<file path="src/rtl/boss_pkg.sv">
// Shared sizing defaults and flash FSM state type for the boss sprite pipeline.
`timescale 1ns/1ps
package boss_pkg;

  localparam int unsigned SPR_W_DEF        = 64;
  localparam int unsigned SPR_H_DEF        = 64;
  localparam int unsigned ROM_AW_DEF       = 12;
  localparam int unsigned FLASH_FRAMES_DEF = 16;
  localparam logic [3:0]  TRANSP_IDX_DEF   = 4'h0;
  localparam int unsigned FCNT_W           = 5;

  typedef enum logic {
    IDLE  = 1'b0,
    FLASH = 1'b1
  } flash_state_t;

endpackage

</file>
<file path="src/rtl/boss_flash_fsm.sv">
// Damage-flash controller: counts frames after a hit and produces a
// frame-aligned hide strobe so the blink never tears mid-frame.
`timescale 1ns/1ps
module boss_flash_fsm
  import boss_pkg::*;
#(
  parameter int unsigned FLASH_FRAMES = FLASH_FRAMES_DEF
) (
  input  logic Clk,
  input  logic Reset,
  input  logic hit,
  input  logic frame_start,
  output logic hidden,
  output logic flashing
);

  flash_state_t        state, state_nx;
  logic [FCNT_W-1:0]   fcnt, fcnt_nx;
  logic                hidden_nx;

  // State, frame counter and registered outputs.
  always_ff @(posedge Clk) begin
    if (Reset) begin
      state    <= IDLE;
      fcnt     <= '0;
      hidden   <= 1'b0;
      flashing <= 1'b0;
    end else begin
      state    <= state_nx;
      fcnt     <= fcnt_nx;
      hidden   <= hidden_nx;
      flashing <= (state_nx == FLASH);
    end
  end

  // Next-state logic; a hit always wins over a coincident frame_start.
  always_comb begin
    state_nx  = state;
    fcnt_nx   = fcnt;
    hidden_nx = hidden;
    case (state)
      IDLE: begin
        if (hit) begin
          state_nx = FLASH;
          fcnt_nx  = FCNT_W'(FLASH_FRAMES);
        end
      end
      FLASH: begin
        if (hit) begin
          fcnt_nx = FCNT_W'(FLASH_FRAMES);
        end else if (frame_start) begin
          if (fcnt == FCNT_W'(1)) begin
            state_nx = IDLE;
            fcnt_nx  = '0;
          end else begin
            fcnt_nx = fcnt - FCNT_W'(1);
          end
        end
      end
      default: begin
        state_nx = IDLE;
        fcnt_nx  = '0;
      end
    endcase
    if (frame_start) begin
      hidden_nx = (state_nx == FLASH) && fcnt_nx[1];
    end
  end

endmodule

</file>
<file path="src/rtl/boss_sprite_fetch.sv">
// Boss sprite fetch stage: box test and ROM addressing, ROM-latency alignment,
// transparency and flash blanking. Optional horizontal mirror under BOSS_HFLIP_EN.
`timescale 1ns/1ps
module boss_sprite_fetch
  import boss_pkg::*;
#(
  parameter int unsigned SPR_W        = SPR_W_DEF,
  parameter int unsigned SPR_H        = SPR_H_DEF,
  parameter int unsigned ROM_AW       = ROM_AW_DEF,
  parameter int unsigned FLASH_FRAMES = FLASH_FRAMES_DEF,
  parameter logic [3:0]  TRANSP_IDX   = TRANSP_IDX_DEF
) (
  input  logic              Clk,
  input  logic              Reset,
  input  logic [9:0]        DrawX,
  input  logic [9:0]        DrawY,
  input  logic              frame_start,
  input  logic [9:0]        boss_x,
  input  logic [9:0]        boss_y,
  input  logic              hit,
`ifdef BOSS_HFLIP_EN
  input  logic              flip,
`endif
  output logic [ROM_AW-1:0] rom_addr,
  input  logic [3:0]        rom_data,
  output logic [3:0]        index,
  output logic              boss_on,
  output logic              flashing
);

  localparam int unsigned XW = $clog2(SPR_W);
  localparam int unsigned YW = $clog2(SPR_H);

  logic [10:0]       rx_c, ry_c;
  logic              in_box_c;
  logic [XW-1:0]     col_c;
  logic [ROM_AW-1:0] addr_c;
  logic              in_box_q, in_box_d;
  logic              hidden;

  // Sprite-relative coordinates; bit 10 is the borrow of the subtraction.
  always_comb begin
    rx_c     = {1'b0, DrawX} - {1'b0, boss_x};
    ry_c     = {1'b0, DrawY} - {1'b0, boss_y};
    in_box_c = !rx_c[10] && !ry_c[10] &&
               (rx_c < 11'(SPR_W)) && (ry_c < 11'(SPR_H));
`ifdef BOSS_HFLIP_EN
    col_c    = flip ? (XW'(SPR_W - 1) - rx_c[XW-1:0]) : rx_c[XW-1:0];
`else
    col_c    = rx_c[XW-1:0];
`endif
    addr_c   = ROM_AW'({ry_c[YW-1:0], col_c});
  end

  // Stage 1 address, ROM-latency match, stage 3 colour/visibility.
  always_ff @(posedge Clk) begin
    if (Reset) begin
      rom_addr <= '0;
      in_box_q <= 1'b0;
      in_box_d <= 1'b0;
      index    <= 4'h0;
      boss_on  <= 1'b0;
    end else begin
      if (in_box_c) begin
        rom_addr <= addr_c;
      end
      in_box_q <= in_box_c;
      in_box_d <= in_box_q;
      index    <= in_box_d ? rom_data : 4'h0;
      boss_on  <= in_box_d && (rom_data != TRANSP_IDX) && !hidden;
    end
  end

  boss_flash_fsm #(
    .FLASH_FRAMES (FLASH_FRAMES)
  ) u_flash (
    .Clk         (Clk),
    .Reset       (Reset),
    .hit         (hit),
    .frame_start (frame_start),
    .hidden      (hidden),
    .flashing    (flashing)
  );

endmodule

</file>
<file path="config.mk">
export PLATFORM = ihp-sg13g2
export DESIGN_NAME = boss_sprite_fetch
export DESIGN_NICKNAME = d
export VERILOG_FILES = /design/src/rtl/boss_pkg.sv /design/src/rtl/boss_flash_fsm.sv /design/src/rtl/boss_sprite_fetch.sv
export SDC_FILE = /design/constraint.sdc
export NUM_CORES = 1
export LEC_CHECK = 0
export BUFFER_PORTS_ARGS = -buffer_cell sg13g2_buf_2
export CAP_MARGIN = 20
export CORE_ASPECT_RATIO = 1.5
export CORE_MARGIN = 24
export CORE_UTILIZATION = 53
export DETAILED_ROUTE_END_ITERATION = 10
export MAX_ROUTING_LAYER = Metal4
export PLACE_DENSITY = 0.83
export SYNTH_ARGS = -nofsm -noshare
export SYNTH_HDL_FRONTEND = slang
export SYNTH_SLANG_ARGS = --single-unit
export TNS_END_PERCENT = 50
</file>
<file path="constraint.sdc">
create_clock -name Clk -period 2.05 [get_ports Clk]
set_clock_uncertainty 0.2 [all_clocks]
set_input_delay 0.1025 -clock Clk [delete_from_list [all_inputs] [get_ports Clk]]
set_output_delay 0.1025 -clock Clk [all_outputs]
set_load 0.01 [all_outputs]
</file>
==> flow_summary.ini, run 1 <==
[global_route]
grt_max_degree = 9
antenna_found_initial = 0
gr-total-overflow = 0
grtUsageTotal_pct = 8.59
grt_pass1_vias = 1977
grt_first_pass_wirelength_mm = 11.9

[detailed_routing]
first_iter_violations = 138
vias_per_cell = 5.25
wl_per_cell_um = 20.0
ant_nets = 0
drc = 0
first_pass_iters = 4
drt_wl_total_mm = 7.54
dr_total_vias = 1980

[final_layout]
drive_above_1_share_pct = 23.6
area_delta_synth_final_pct = 33.2
num_antenna_cells = 0
nNetsFinal = 425
fin_util_pct = 74.9
final_cell_mix = 67 x buf_2, 27 x nand2b_1, 26 x dfrbpq_1, 26 x tiehi, 22 x nor2b_1
layout_commonest_cell = buf_2
final_area_mm2 = 0.00472
nFillCells = 332

[placed_design]
port_buffers = 65
gp_congestion = 0.654
post_dp_cell_area_mm2 = 0.00430
hpwlAfterDp_mm = 6.14

[setup_path]
rr_startpoint = u_flash.flashing$_SDFF_PP0_
r2r_setup_slack_ps = 840
cpPeakStageDelay_ps = 370
critPathKind = in -> reg
ff2ff_path_depth = 5
cp.required_ps = 1920
slowest_stage = dlygate4sd3_1
critPathLaunchType = input pin
cp_data_arrival_time_ps = 1830
critPathCaptureType = register
rr_endpoint = u_flash.fcnt[3]$_SDFFE_PP0P_
worstPathCellList = dlygate4sd3_1, nor2b_2, a221oi_1, o21ai_1, buf_2, and3_1, or4_1, a221oi_1, buf_2, buf_8, nand2_1, a21oi_2
path_max_fanout = 8

[logic_synthesis]
ys_ff_latch = 26
avgSynthCellArea_um2 = 14.0
ys_seq_area_share_pct = 35.9
synth.distinct_cells = 33
netlist_instances = 254
syn_area_mm2 = 0.00355
yosysWarningCount = 1

[power_and_ir_drop]
p_leak_nw = 119
ir_drop_mv = 0.750
power_density_mw_per_mm2 = 233

[clocking]
cts_num_sinks = 26
htreeDepth = 2
cts_buffer_depth = 2
cts_tree = built
clockRootBuffer = buf_4
insertion_delay_ps = 190
numCtsBuffers = 5
cts.clk_slew.worst_paths_ps = 50

[sta]
setup_viol = 0
tns_ps = 0
slew_violations = 0
relSlewSlack_pct = 89.8
fmax_mhz = 511
finalCriticalPeriod_ps = 1960
whs_ps = 15.8
tightest_slew_ps = 255
hold_violations = 0
post-route-period-util_pct = 95.5
drv_fanout = 0

[job]
maxCapViolCount = 0

[floorplan]
initial_core_util_pct = 56.2
fp.dieW_um = 115
dieArea_mm2 = 0.0170
core_mm2 = 0.00631
die_h_um = 148
num_rows = 25
ios = 66
n_tap_cell = 0

[status]
outcome = finished clean

[worst_hold_path]
holdPathStages = 4
whs_endpoint = rom_addr[0]$_SDFFE_PP0P_
min_from = boss_x[0]
hold_path_class = in -> reg
## how the worst max path moves through the flow
stage / slack, ps / to / from
detailed placement: 190 / rom_addr[1]$_SDFFE_PP0P_ / boss_y[1]
global placement: 220 / rom_addr[6]$_SDFFE_PP0P_ / boss_y[1]
floorplan: 490 / rom_addr[6]$_SDFFE_PP0P_ / boss_y[0]
CTS: 20 / rom_addr[1]$_SDFFE_PP0P_ / DrawX[0]
global route: -30 / rom_addr[1]$_SDFFE_PP0P_ / boss_y[0]
finish: 90 / rom_addr[1]$_SDFFE_PP0P_ / boss_y[0]
## area by class of cell
type / instances / area (um2) / area share [%]
multi-input combinational: 208 / 2150 / 45.5
sequential: 26 / 1270 / 27.0
timing repair buffer: 97 / 958 / 20.3
tie: 26 / 189 / 4.00
clock buffer: 5 / 72.6 / 1.54
inverter: 13 / 70.8 / 1.50
clock inverter: 2 / 10.9 / 0.231
## per-layer routing
metal	wire, um	GRT usage (%)	up-vias
Metal1	-	-	1110
Metal2	4350	16.6	830
Metal3	3030	8.95	40
Metal4	157	0.111	0
Metal5	0	-	-
## stage by stage
stage          setup WS, ps  cells  total power, mW
2_1_floorplan           495    279            0.827
3_3_place_gp            215    347            0.890
3_5_place_dp            194    347            0.892
4_1_cts                19.7    365             1.10
5_1_grt               -26.5    377             1.15
6_report               91.6    377             1.10
## flip-flops by register name (all words and copies together), names as in the netlist
register and flops:
rom_addr 12, boss_on 1, index 4, in_box_d 1, in_box_q 1, u_flash.hidden 1, u_flash.flashing 1, u_flash.fcnt 5
## cells by family after synthesis
kind of cell              after synthesis  share of synthesized area (%)
muxes                                   1                          0.512
xor gates and xnor gates               22                           9.01
and+or+nand+nor                       136                           35.8
DFF                                    26                           35.9
buffers and inverters                  19                           4.40
other                                   1                          0.205
AOI/OAI and AO/OA                      49                           14.2
## critical path, delay by kind of cell
kind            cells  cell delay [ps]
compound gates      4              550
buf+inv             4              740
simple gates        4              430
## power by group
part / internal [mW] / switching, mW / total [mW]
Sequential: 0.693 / 0.00380 / 0.697
Clock: 0.0930 / 0.102 / 0.196
Combinational: 0.106 / 0.102 / 0.209
Total: 0.893 / 0.209 / 1.10
## synthesized netlist by cell type
| cell | instances | share of area [%] |
|---|---|---|
| nor3_1 | 10 | 2.6 |
| o21ai_1 | 11 | 2.8 |
| or3_1 | 3 | 1.1 |
| and2_1 | 6 | 1.5 |
| nor4_1 | 4 | 1.2 |
| buf_8 | 2 | 1.3 |
| a21o_1 | 2 | 0.72 |
| or2_1 | 3 | 0.77 |
| nand2_1 | 18 | 3.7 |
| and3_1 | 6 | 2.1 |
| nor2_1 | 18 | 3.7 |
| a22oi_1 | 4 | 1.2 |
| a221oi_1 | 8 | 3.3 |
| dfrbpq_1 | 26 | 36 |
| nand2_2 | 3 | 0.92 |
| nand2b_2 | 2 | 0.82 |
| nor2b_1 | 22 | 5.6 |
| or4_1 | 3 | 1.2 |
| buf_4 | 1 | 0.41 |
| mux2_1 | 1 | 0.51 |
| tiehi | 1 | 0.20 |
| nand3_1 | 4 | 1.0 |
| buf_2 | 1 | 0.26 |
| nand4_1 | 3 | 0.92 |
| a21oi_1 | 24 | 6.1 |
| nand3b_1 | 1 | 0.36 |
| xnor2_1 | 14 | 5.7 |
| inv_1 | 13 | 2.0 |
| nand2b_1 | 27 | 6.9 |
| xor2_1 | 8 | 3.3 |
| nor2b_2 | 1 | 0.36 |
| buf_1 | 2 | 0.41 |
| nor3_2 | 2 | 0.92 |
## repair_timing
item / in CTS / in global routing
setup endpoints to repair: 0 / 9
hold endpoints to repair: 14 / 0
hold buffers: 11 / 0
resized for setup: 0 / 14
setup buffers: 0 / 14
Note: power is estimated with default switching activity, not from simulation.
==> run 2: changes to the inputs <==
--- a/config.mk
+++ b/config.mk
@@ -8,11 +8,11 @@
 export BUFFER_PORTS_ARGS = -buffer_cell sg13g2_buf_2
 export CAP_MARGIN = 20
 export CORE_ASPECT_RATIO = 1.5
-export CORE_MARGIN = 24
+export CORE_MARGIN = 30
 export CORE_UTILIZATION = 53
 export DETAILED_ROUTE_END_ITERATION = 10
 export MAX_ROUTING_LAYER = Metal4
-export PLACE_DENSITY = 0.83
+export PLACE_DENSITY = 0.89
 export SYNTH_ARGS = -nofsm -noshare
 export SYNTH_HDL_FRONTEND = slang
 export SYNTH_SLANG_ARGS = --single-unit
==> run 2 against run 1 <==
- clock power barely moved
- non-clock buffer count fell by 13
- cell count fell by 3.4%
- total power fell by 0.61%
- register-to-register slack got worse by 160 ps
- combinational power fell by 4%
- die area rose by 19%
- sequential cell count did not move
- sequential power barely moved
- sequential share of layout area rose by 1.0 points
- highest routed layer unchanged
- utilization fell by 5.0 points
==> flow_summary.ini, run 2 (same netlist as run 1, synthesis figures left out) <==
[final_layout]
fin_cells = 364
final_cell_mix = 65 x buf_2, 27 x nand2b_1, 26 x dfrbpq_1, 26 x tiehi, 24 x a21oi_1
drive_above_1_share_pct = 22.0
seqCellArea_mm2 = 0.00127
largest_reg_flops = 12
num_antenna_cells = 0
layout_commonest_cell = buf_2
area_delta_synth_final_pct = 28.3
nFillCells = 325
multi_input_area_mm2 = 0.00211
largest-register = rom_addr
nNetsFinal = 412
reg.largest.list = rom_addr (12), u_flash.fcnt (5), index (4)

[setup_path]
critPathLaunchType = input pin
path_max_fanout = 8
slowest_stage = a221oi_1
timing.critical_path.mode_cell = o21ai_1
ff2ff_path_depth = 4
critPathKind = in -> reg
cp_data_arrival_time_ps = 1660
cpPeakStageDelay_ps = 370
cp.required_ps = 1920
worstPathCellList = buf_2, nand2b_1, a221oi_1, o21ai_1, buf_1, a21oi_1, o21ai_1, a221oi_1, buf_4, o21ai_1, a21oi_1
critPathCaptureType = register

[power_and_ir_drop]
ir_drop_mv = 1.49
p_sw_mw = 0.208
p_int_mw = 0.887
pwr-share-comb_pct = 18.2
pwr-share-clk_pct = 18.1
p_leak_nw = 147
power_frac_seq_pct = 63.7
p_sw_share_pct = 19.0
power_density_mw_per_mm2 = 241

[sta]
relSlewSlack_pct = 83.5
hold_violations = 0
post-route-period-util_pct = 87.5
slew_violations = 0
finalCriticalPeriod_ps = 1790
tns_ps = 0
setup_viol = 0
setup_ws_ps = 257
fmax_mhz = 558
drv_fanout = 0
tightest_slew_ps = 414
rsz0062_at_grt = false

[detailed_routing]
wl_metal4_um = 220
top_layer_used = Metal4
first_pass_iters = 4
wl_per_cell_um = 21.7
vias_per_cell = 5.41
metal2_length_mm = 4.40
route.metal3.wl_mm = 3.26
dr_total_vias = 1969
drc = 0
ant_nets = 0
drt_wl_total_mm = 7.88
first_iter_violations = 134

[clocking]
cts_num_sinks = 26
clockRootBuffer = buf_4
cts_buffer_depth = 2
numCtsBuffers = 5
htreeDepth = 2
cts_setup_buffers = 0
insertion_delay_ps = 190
cts_tree = built
cts.clk_slew.worst_paths_ps = 50

[global_route]
antenna_found_initial = 0
grt_pass1_vias = 1952
grt_first_pass_wirelength_mm = 12.2
grt_max_degree = 9
grtUsageTotal_pct = 7.36
gr-total-overflow = 0

[placed_design]
port_buffers = 65
gp_congestion = 0.698
hpwlAfterDp_mm = 6.79
place_inst = 348
post-place-ws_ps = 48.3

[floorplan]
fp.dieW_um = 127
die_h_um = 160
ios = 66
core_mm2 = 0.00651
dieArea_mm2 = 0.0203
n_tap_cell = 0
num_rows = 26
initial_core_util_pct = 54.5

[status]
outcome = finished clean

[job]
maxCapViolCount = 0

[worst_hold_path]
hold_path_class = in -> reg
holdPathStages = 4
## run 2: critical path: cells and delay by family
kind / cells / cell delay [ps]
simple gates: 1 / 100
buf+inv: 3 / 430
compound gates: 7 / 1020
## run 2: metrics by stage
step	area [um2]	utilization [%]	power [mW]	hold slack (ps)
CTS	4550	69.9	1.10	4.40
global placement	4320	66.3	0.889	49.7
finish	4550	69.9	1.09	3.75
detailed placement	4320	66.3	0.894	58.1
global route	4550	69.9	1.14	16.2
floorplan	3730	-	0.827	-41.2
## run 2: final timing paths
kind                                              startpoint                           to  slack [ps]
worst max-delay path                               boss_y[1]     rom_addr[6]$_SDFFE_PP0P_         260
worst min-delay path                             frame_start  u_flash.flashing$_SDFF_PP0_           4
worst max register to register  u_flash.fcnt[0]$_SDFFE_PP0P_  u_flash.hidden$_SDFFE_PP0P_         680
worst min register to register           in_box_q$_SDFF_PP0_          in_box_d$_SDFF_PP0_          70
## run 2: routing by layer
layer	track usage (%)	vias up
Metal5	-	-
Metal2	13.8	833
Metal3	8.02	54
Metal1	-	1082
Metal4	0.0673	0
## run 2: what timing repair did
item                      CTS  global route
hold endpoints to repair   14             0
hold buffers                9             0
resized for setup           0             0
## run 2: cell type report
class / count / share of cell area, %
clock buffer: 5 / 1.60
tie: 26 / 4.15
clock inverter: 2 / 0.239
multi-input combinational: 208 / 46.4
sequential: 26 / 28.0
timing repair buffer: 84 / 18.1
inverter: 13 / 1.56
## run 2: power by group through the flow
| stage | combinational [mW] | clock [mW] | sequential [mW] |
|---|---|---|---|
| final | 0.200 | 0.198 | 0.697 |
| after global routing | 0.220 | 0.219 | 0.697 |
| after CTS | 0.198 | 0.204 | 0.697 |
| after global placement | 0.183 | 0 | 0.706 |
| after detailed placement | 0.188 | 0 | 0.707 |
| after floorplan | 0.120 | 0 | 0.706 |
==> run 3: changes to the inputs <==
--- a/config.mk
+++ b/config.mk
@@ -8,11 +8,12 @@
 export BUFFER_PORTS_ARGS = -buffer_cell sg13g2_buf_2
 export CAP_MARGIN = 20
 export CORE_ASPECT_RATIO = 1.5
-export CORE_MARGIN = 30
+export CORE_MARGIN = 17
 export CORE_UTILIZATION = 53
 export DETAILED_ROUTE_END_ITERATION = 10
 export MAX_ROUTING_LAYER = Metal4
 export PLACE_DENSITY = 0.89
+export REMOVE_ABC_BUFFERS = 1
 export SYNTH_ARGS = -nofsm -noshare
 export SYNTH_HDL_FRONTEND = slang
 export SYNTH_SLANG_ARGS = --single-unit
==> run 3 against run 2 <==
- sequential share of layout area about the same
- fmax rose by 1.5%
- design area about the same
- setup slack gained 27 ps
- die area decreased by 33%
- clock power is essentially flat
- global-route usage increased by 2.8 points
==> flow_summary.ini, run 3 (same netlist as run 1, synthesis figures left out) <==
[status]
outcome = finished clean

[detailed_routing]
drc = 0
first_iter_violations = 103
wl_per_cell_um = 19.5
dr_total_vias = 1939
ant_nets = 0
first_pass_iters = 4
drt_wl_total_mm = 7.09
vias_per_cell = 5.33

[sta]
drv_fanout = 0
slew_violations = 0
tightest_slew_ps = 374
finalCriticalPeriod_ps = 1770
hold_violations = 0
rsz0062_at_grt = false
relSlewSlack_pct = 85.1
setup_ws_ps = 285
tns_ps = 0
setup_viol = 0
post-route-period-util_pct = 86.1
fmax_mhz = 566

[power_and_ir_drop]
power.total_mw = 1.09
power_density_mw_per_mm2 = 240
ir_drop_mv = 1.02
p_leak_nw = 132

[floorplan]
initial_core_util_pct = 56.6
die_h_um = 134
fp.dieW_um = 101
ios = 66
num_rows = 25
core_mm2 = 0.00626
n_tap_cell = 0
dieArea_mm2 = 0.0135

[setup_path]
critPathCaptureType = register
path_max_fanout = 8
cp_data_arrival_time_ps = 1630
critPathKind = in -> reg
ff2ff_path_depth = 5
cp.required_ps = 1920
critPathLaunchType = input pin

[placed_design]
gp_congestion = 0.667
hpwlAfterDp_mm = 5.87
post_dp_cell_area_mm2 = 0.00430
post-place-ws_ps = 80.0
port_buffers = 65

[clocking]
clockRootBuffer = buf_4
insertion_delay_ps = 190
cts.clk_slew.worst_paths_ps = 50
htreeDepth = 2
cts_setup_buffers = 0
cts_num_sinks = 26
numCtsBuffers = 5
cts_buffer_depth = 2
cts_tree = built

[final_layout]
largest_reg_flops = 12
nNetsFinal = 412
final_area_mm2 = 0.00455
largest-register = rom_addr
drive_above_1_share_pct = 22.0
reg.largest.list = rom_addr (12), u_flash.fcnt (5), index (4)
num_antenna_cells = 0
final_cell_mix = 67 x buf_2, 27 x nand2b_1, 26 x dfrbpq_1, 26 x tiehi, 24 x a21oi_1
layout_commonest_cell = buf_2
area_delta_synth_final_pct = 28.2

[global_route]
gr-total-overflow = 0
antenna_found_initial = 0
grt_first_pass_wirelength_mm = 11.3
grt_pass1_vias = 1951
grt_max_degree = 9
grtUsageTotal_pct = 10.1

[worst_hold_path]
holdPathStages = 4
hold_path_class = in -> reg

[job]
maxCapViolCount = 0
run 3: cell type report:
class,instances,area [um2]
Clock buffer,5,72.6
Clock inverter,2,10.9
Fill cell,305,1710
Inverter,13,70.8
Multi-Input combinational cell,208,2110
Sequential cell,26,1270
Tie cell,26,189
Timing Repair Buffer,84,822
run 3: worst paths after layout:
| check | start | endpoint | slack, ps |
|---|---|---|---|
| setup reg to reg | u_flash.flashing$_SDFF_PP0_ | u_flash.fcnt[3]$_SDFFE_PP0P_ | 750 |
| setup / recovery | boss_y[1] | rom_addr[7]$_SDFFE_PP0P_ | 280 |
| hold reg to reg | in_box_q$_SDFF_PP0_ | in_box_d$_SDFF_PP0_ | 60 |
| hold / removal | DrawY[0] | rom_addr[6]$_SDFFE_PP0P_ | 10 |
run 3: power by group:
| group | switching [mW] | total, mW | internal [mW] |
|---|---|---|---|
| Sequential | 0.00386 | 0.697 | 0.694 |
| Clock | 0.102 | 0.195 | 0.0930 |
| Combinational | 0.0994 | 0.201 | 0.101 |
| Total | 0.205 | 1.09 | 0.888 |
run 3: critical path, stage by stage:
cell	delay [ps]
buf_2	70
nand2b_1	100
a221oi_1	190
o21ai_1	170
buf_1	130
and3_1	90
or4_1	160
a221oi_1	260
buf_2	220
nand2_1	70
a21oi_1	80
run 3: timing repair:
item | 4_1_cts | 5_1_grt
hold buffers | 10 | 0
endpoints found under the hold margin | 15 | 0
gates resized for setup | 0 | 0
run 3: routing by layer:
| layer | GRT usage, % | vias to the layer above | wire length (um) |
|---|---|---|---|
| Metal5 | - | - | 0 |
| Metal4 | 0 | 0 | 143 |
| Metal3 | 9.70 | 43 | 2600 |
| Metal2 | 20.9 | 817 | 4350 |
| Metal1 | - | 1079 | - |
run 3: through the flow:
| step | std cells | utilization, % | hold slack (ps) |
|---|---|---|---|
| 6_report | 364 | 72.6 | 11.4 |
| 5_1_grt | 364 | 72.6 | 13.0 |
| 4_1_cts | 364 | 72.6 | 5.44 |
| 3_5_place_dp | 347 | 68.7 | 53.2 |
| 3_3_place_gp | 347 | 68.7 | 51.9 |
| 2_1_floorplan | 273 | - | -44.8 |
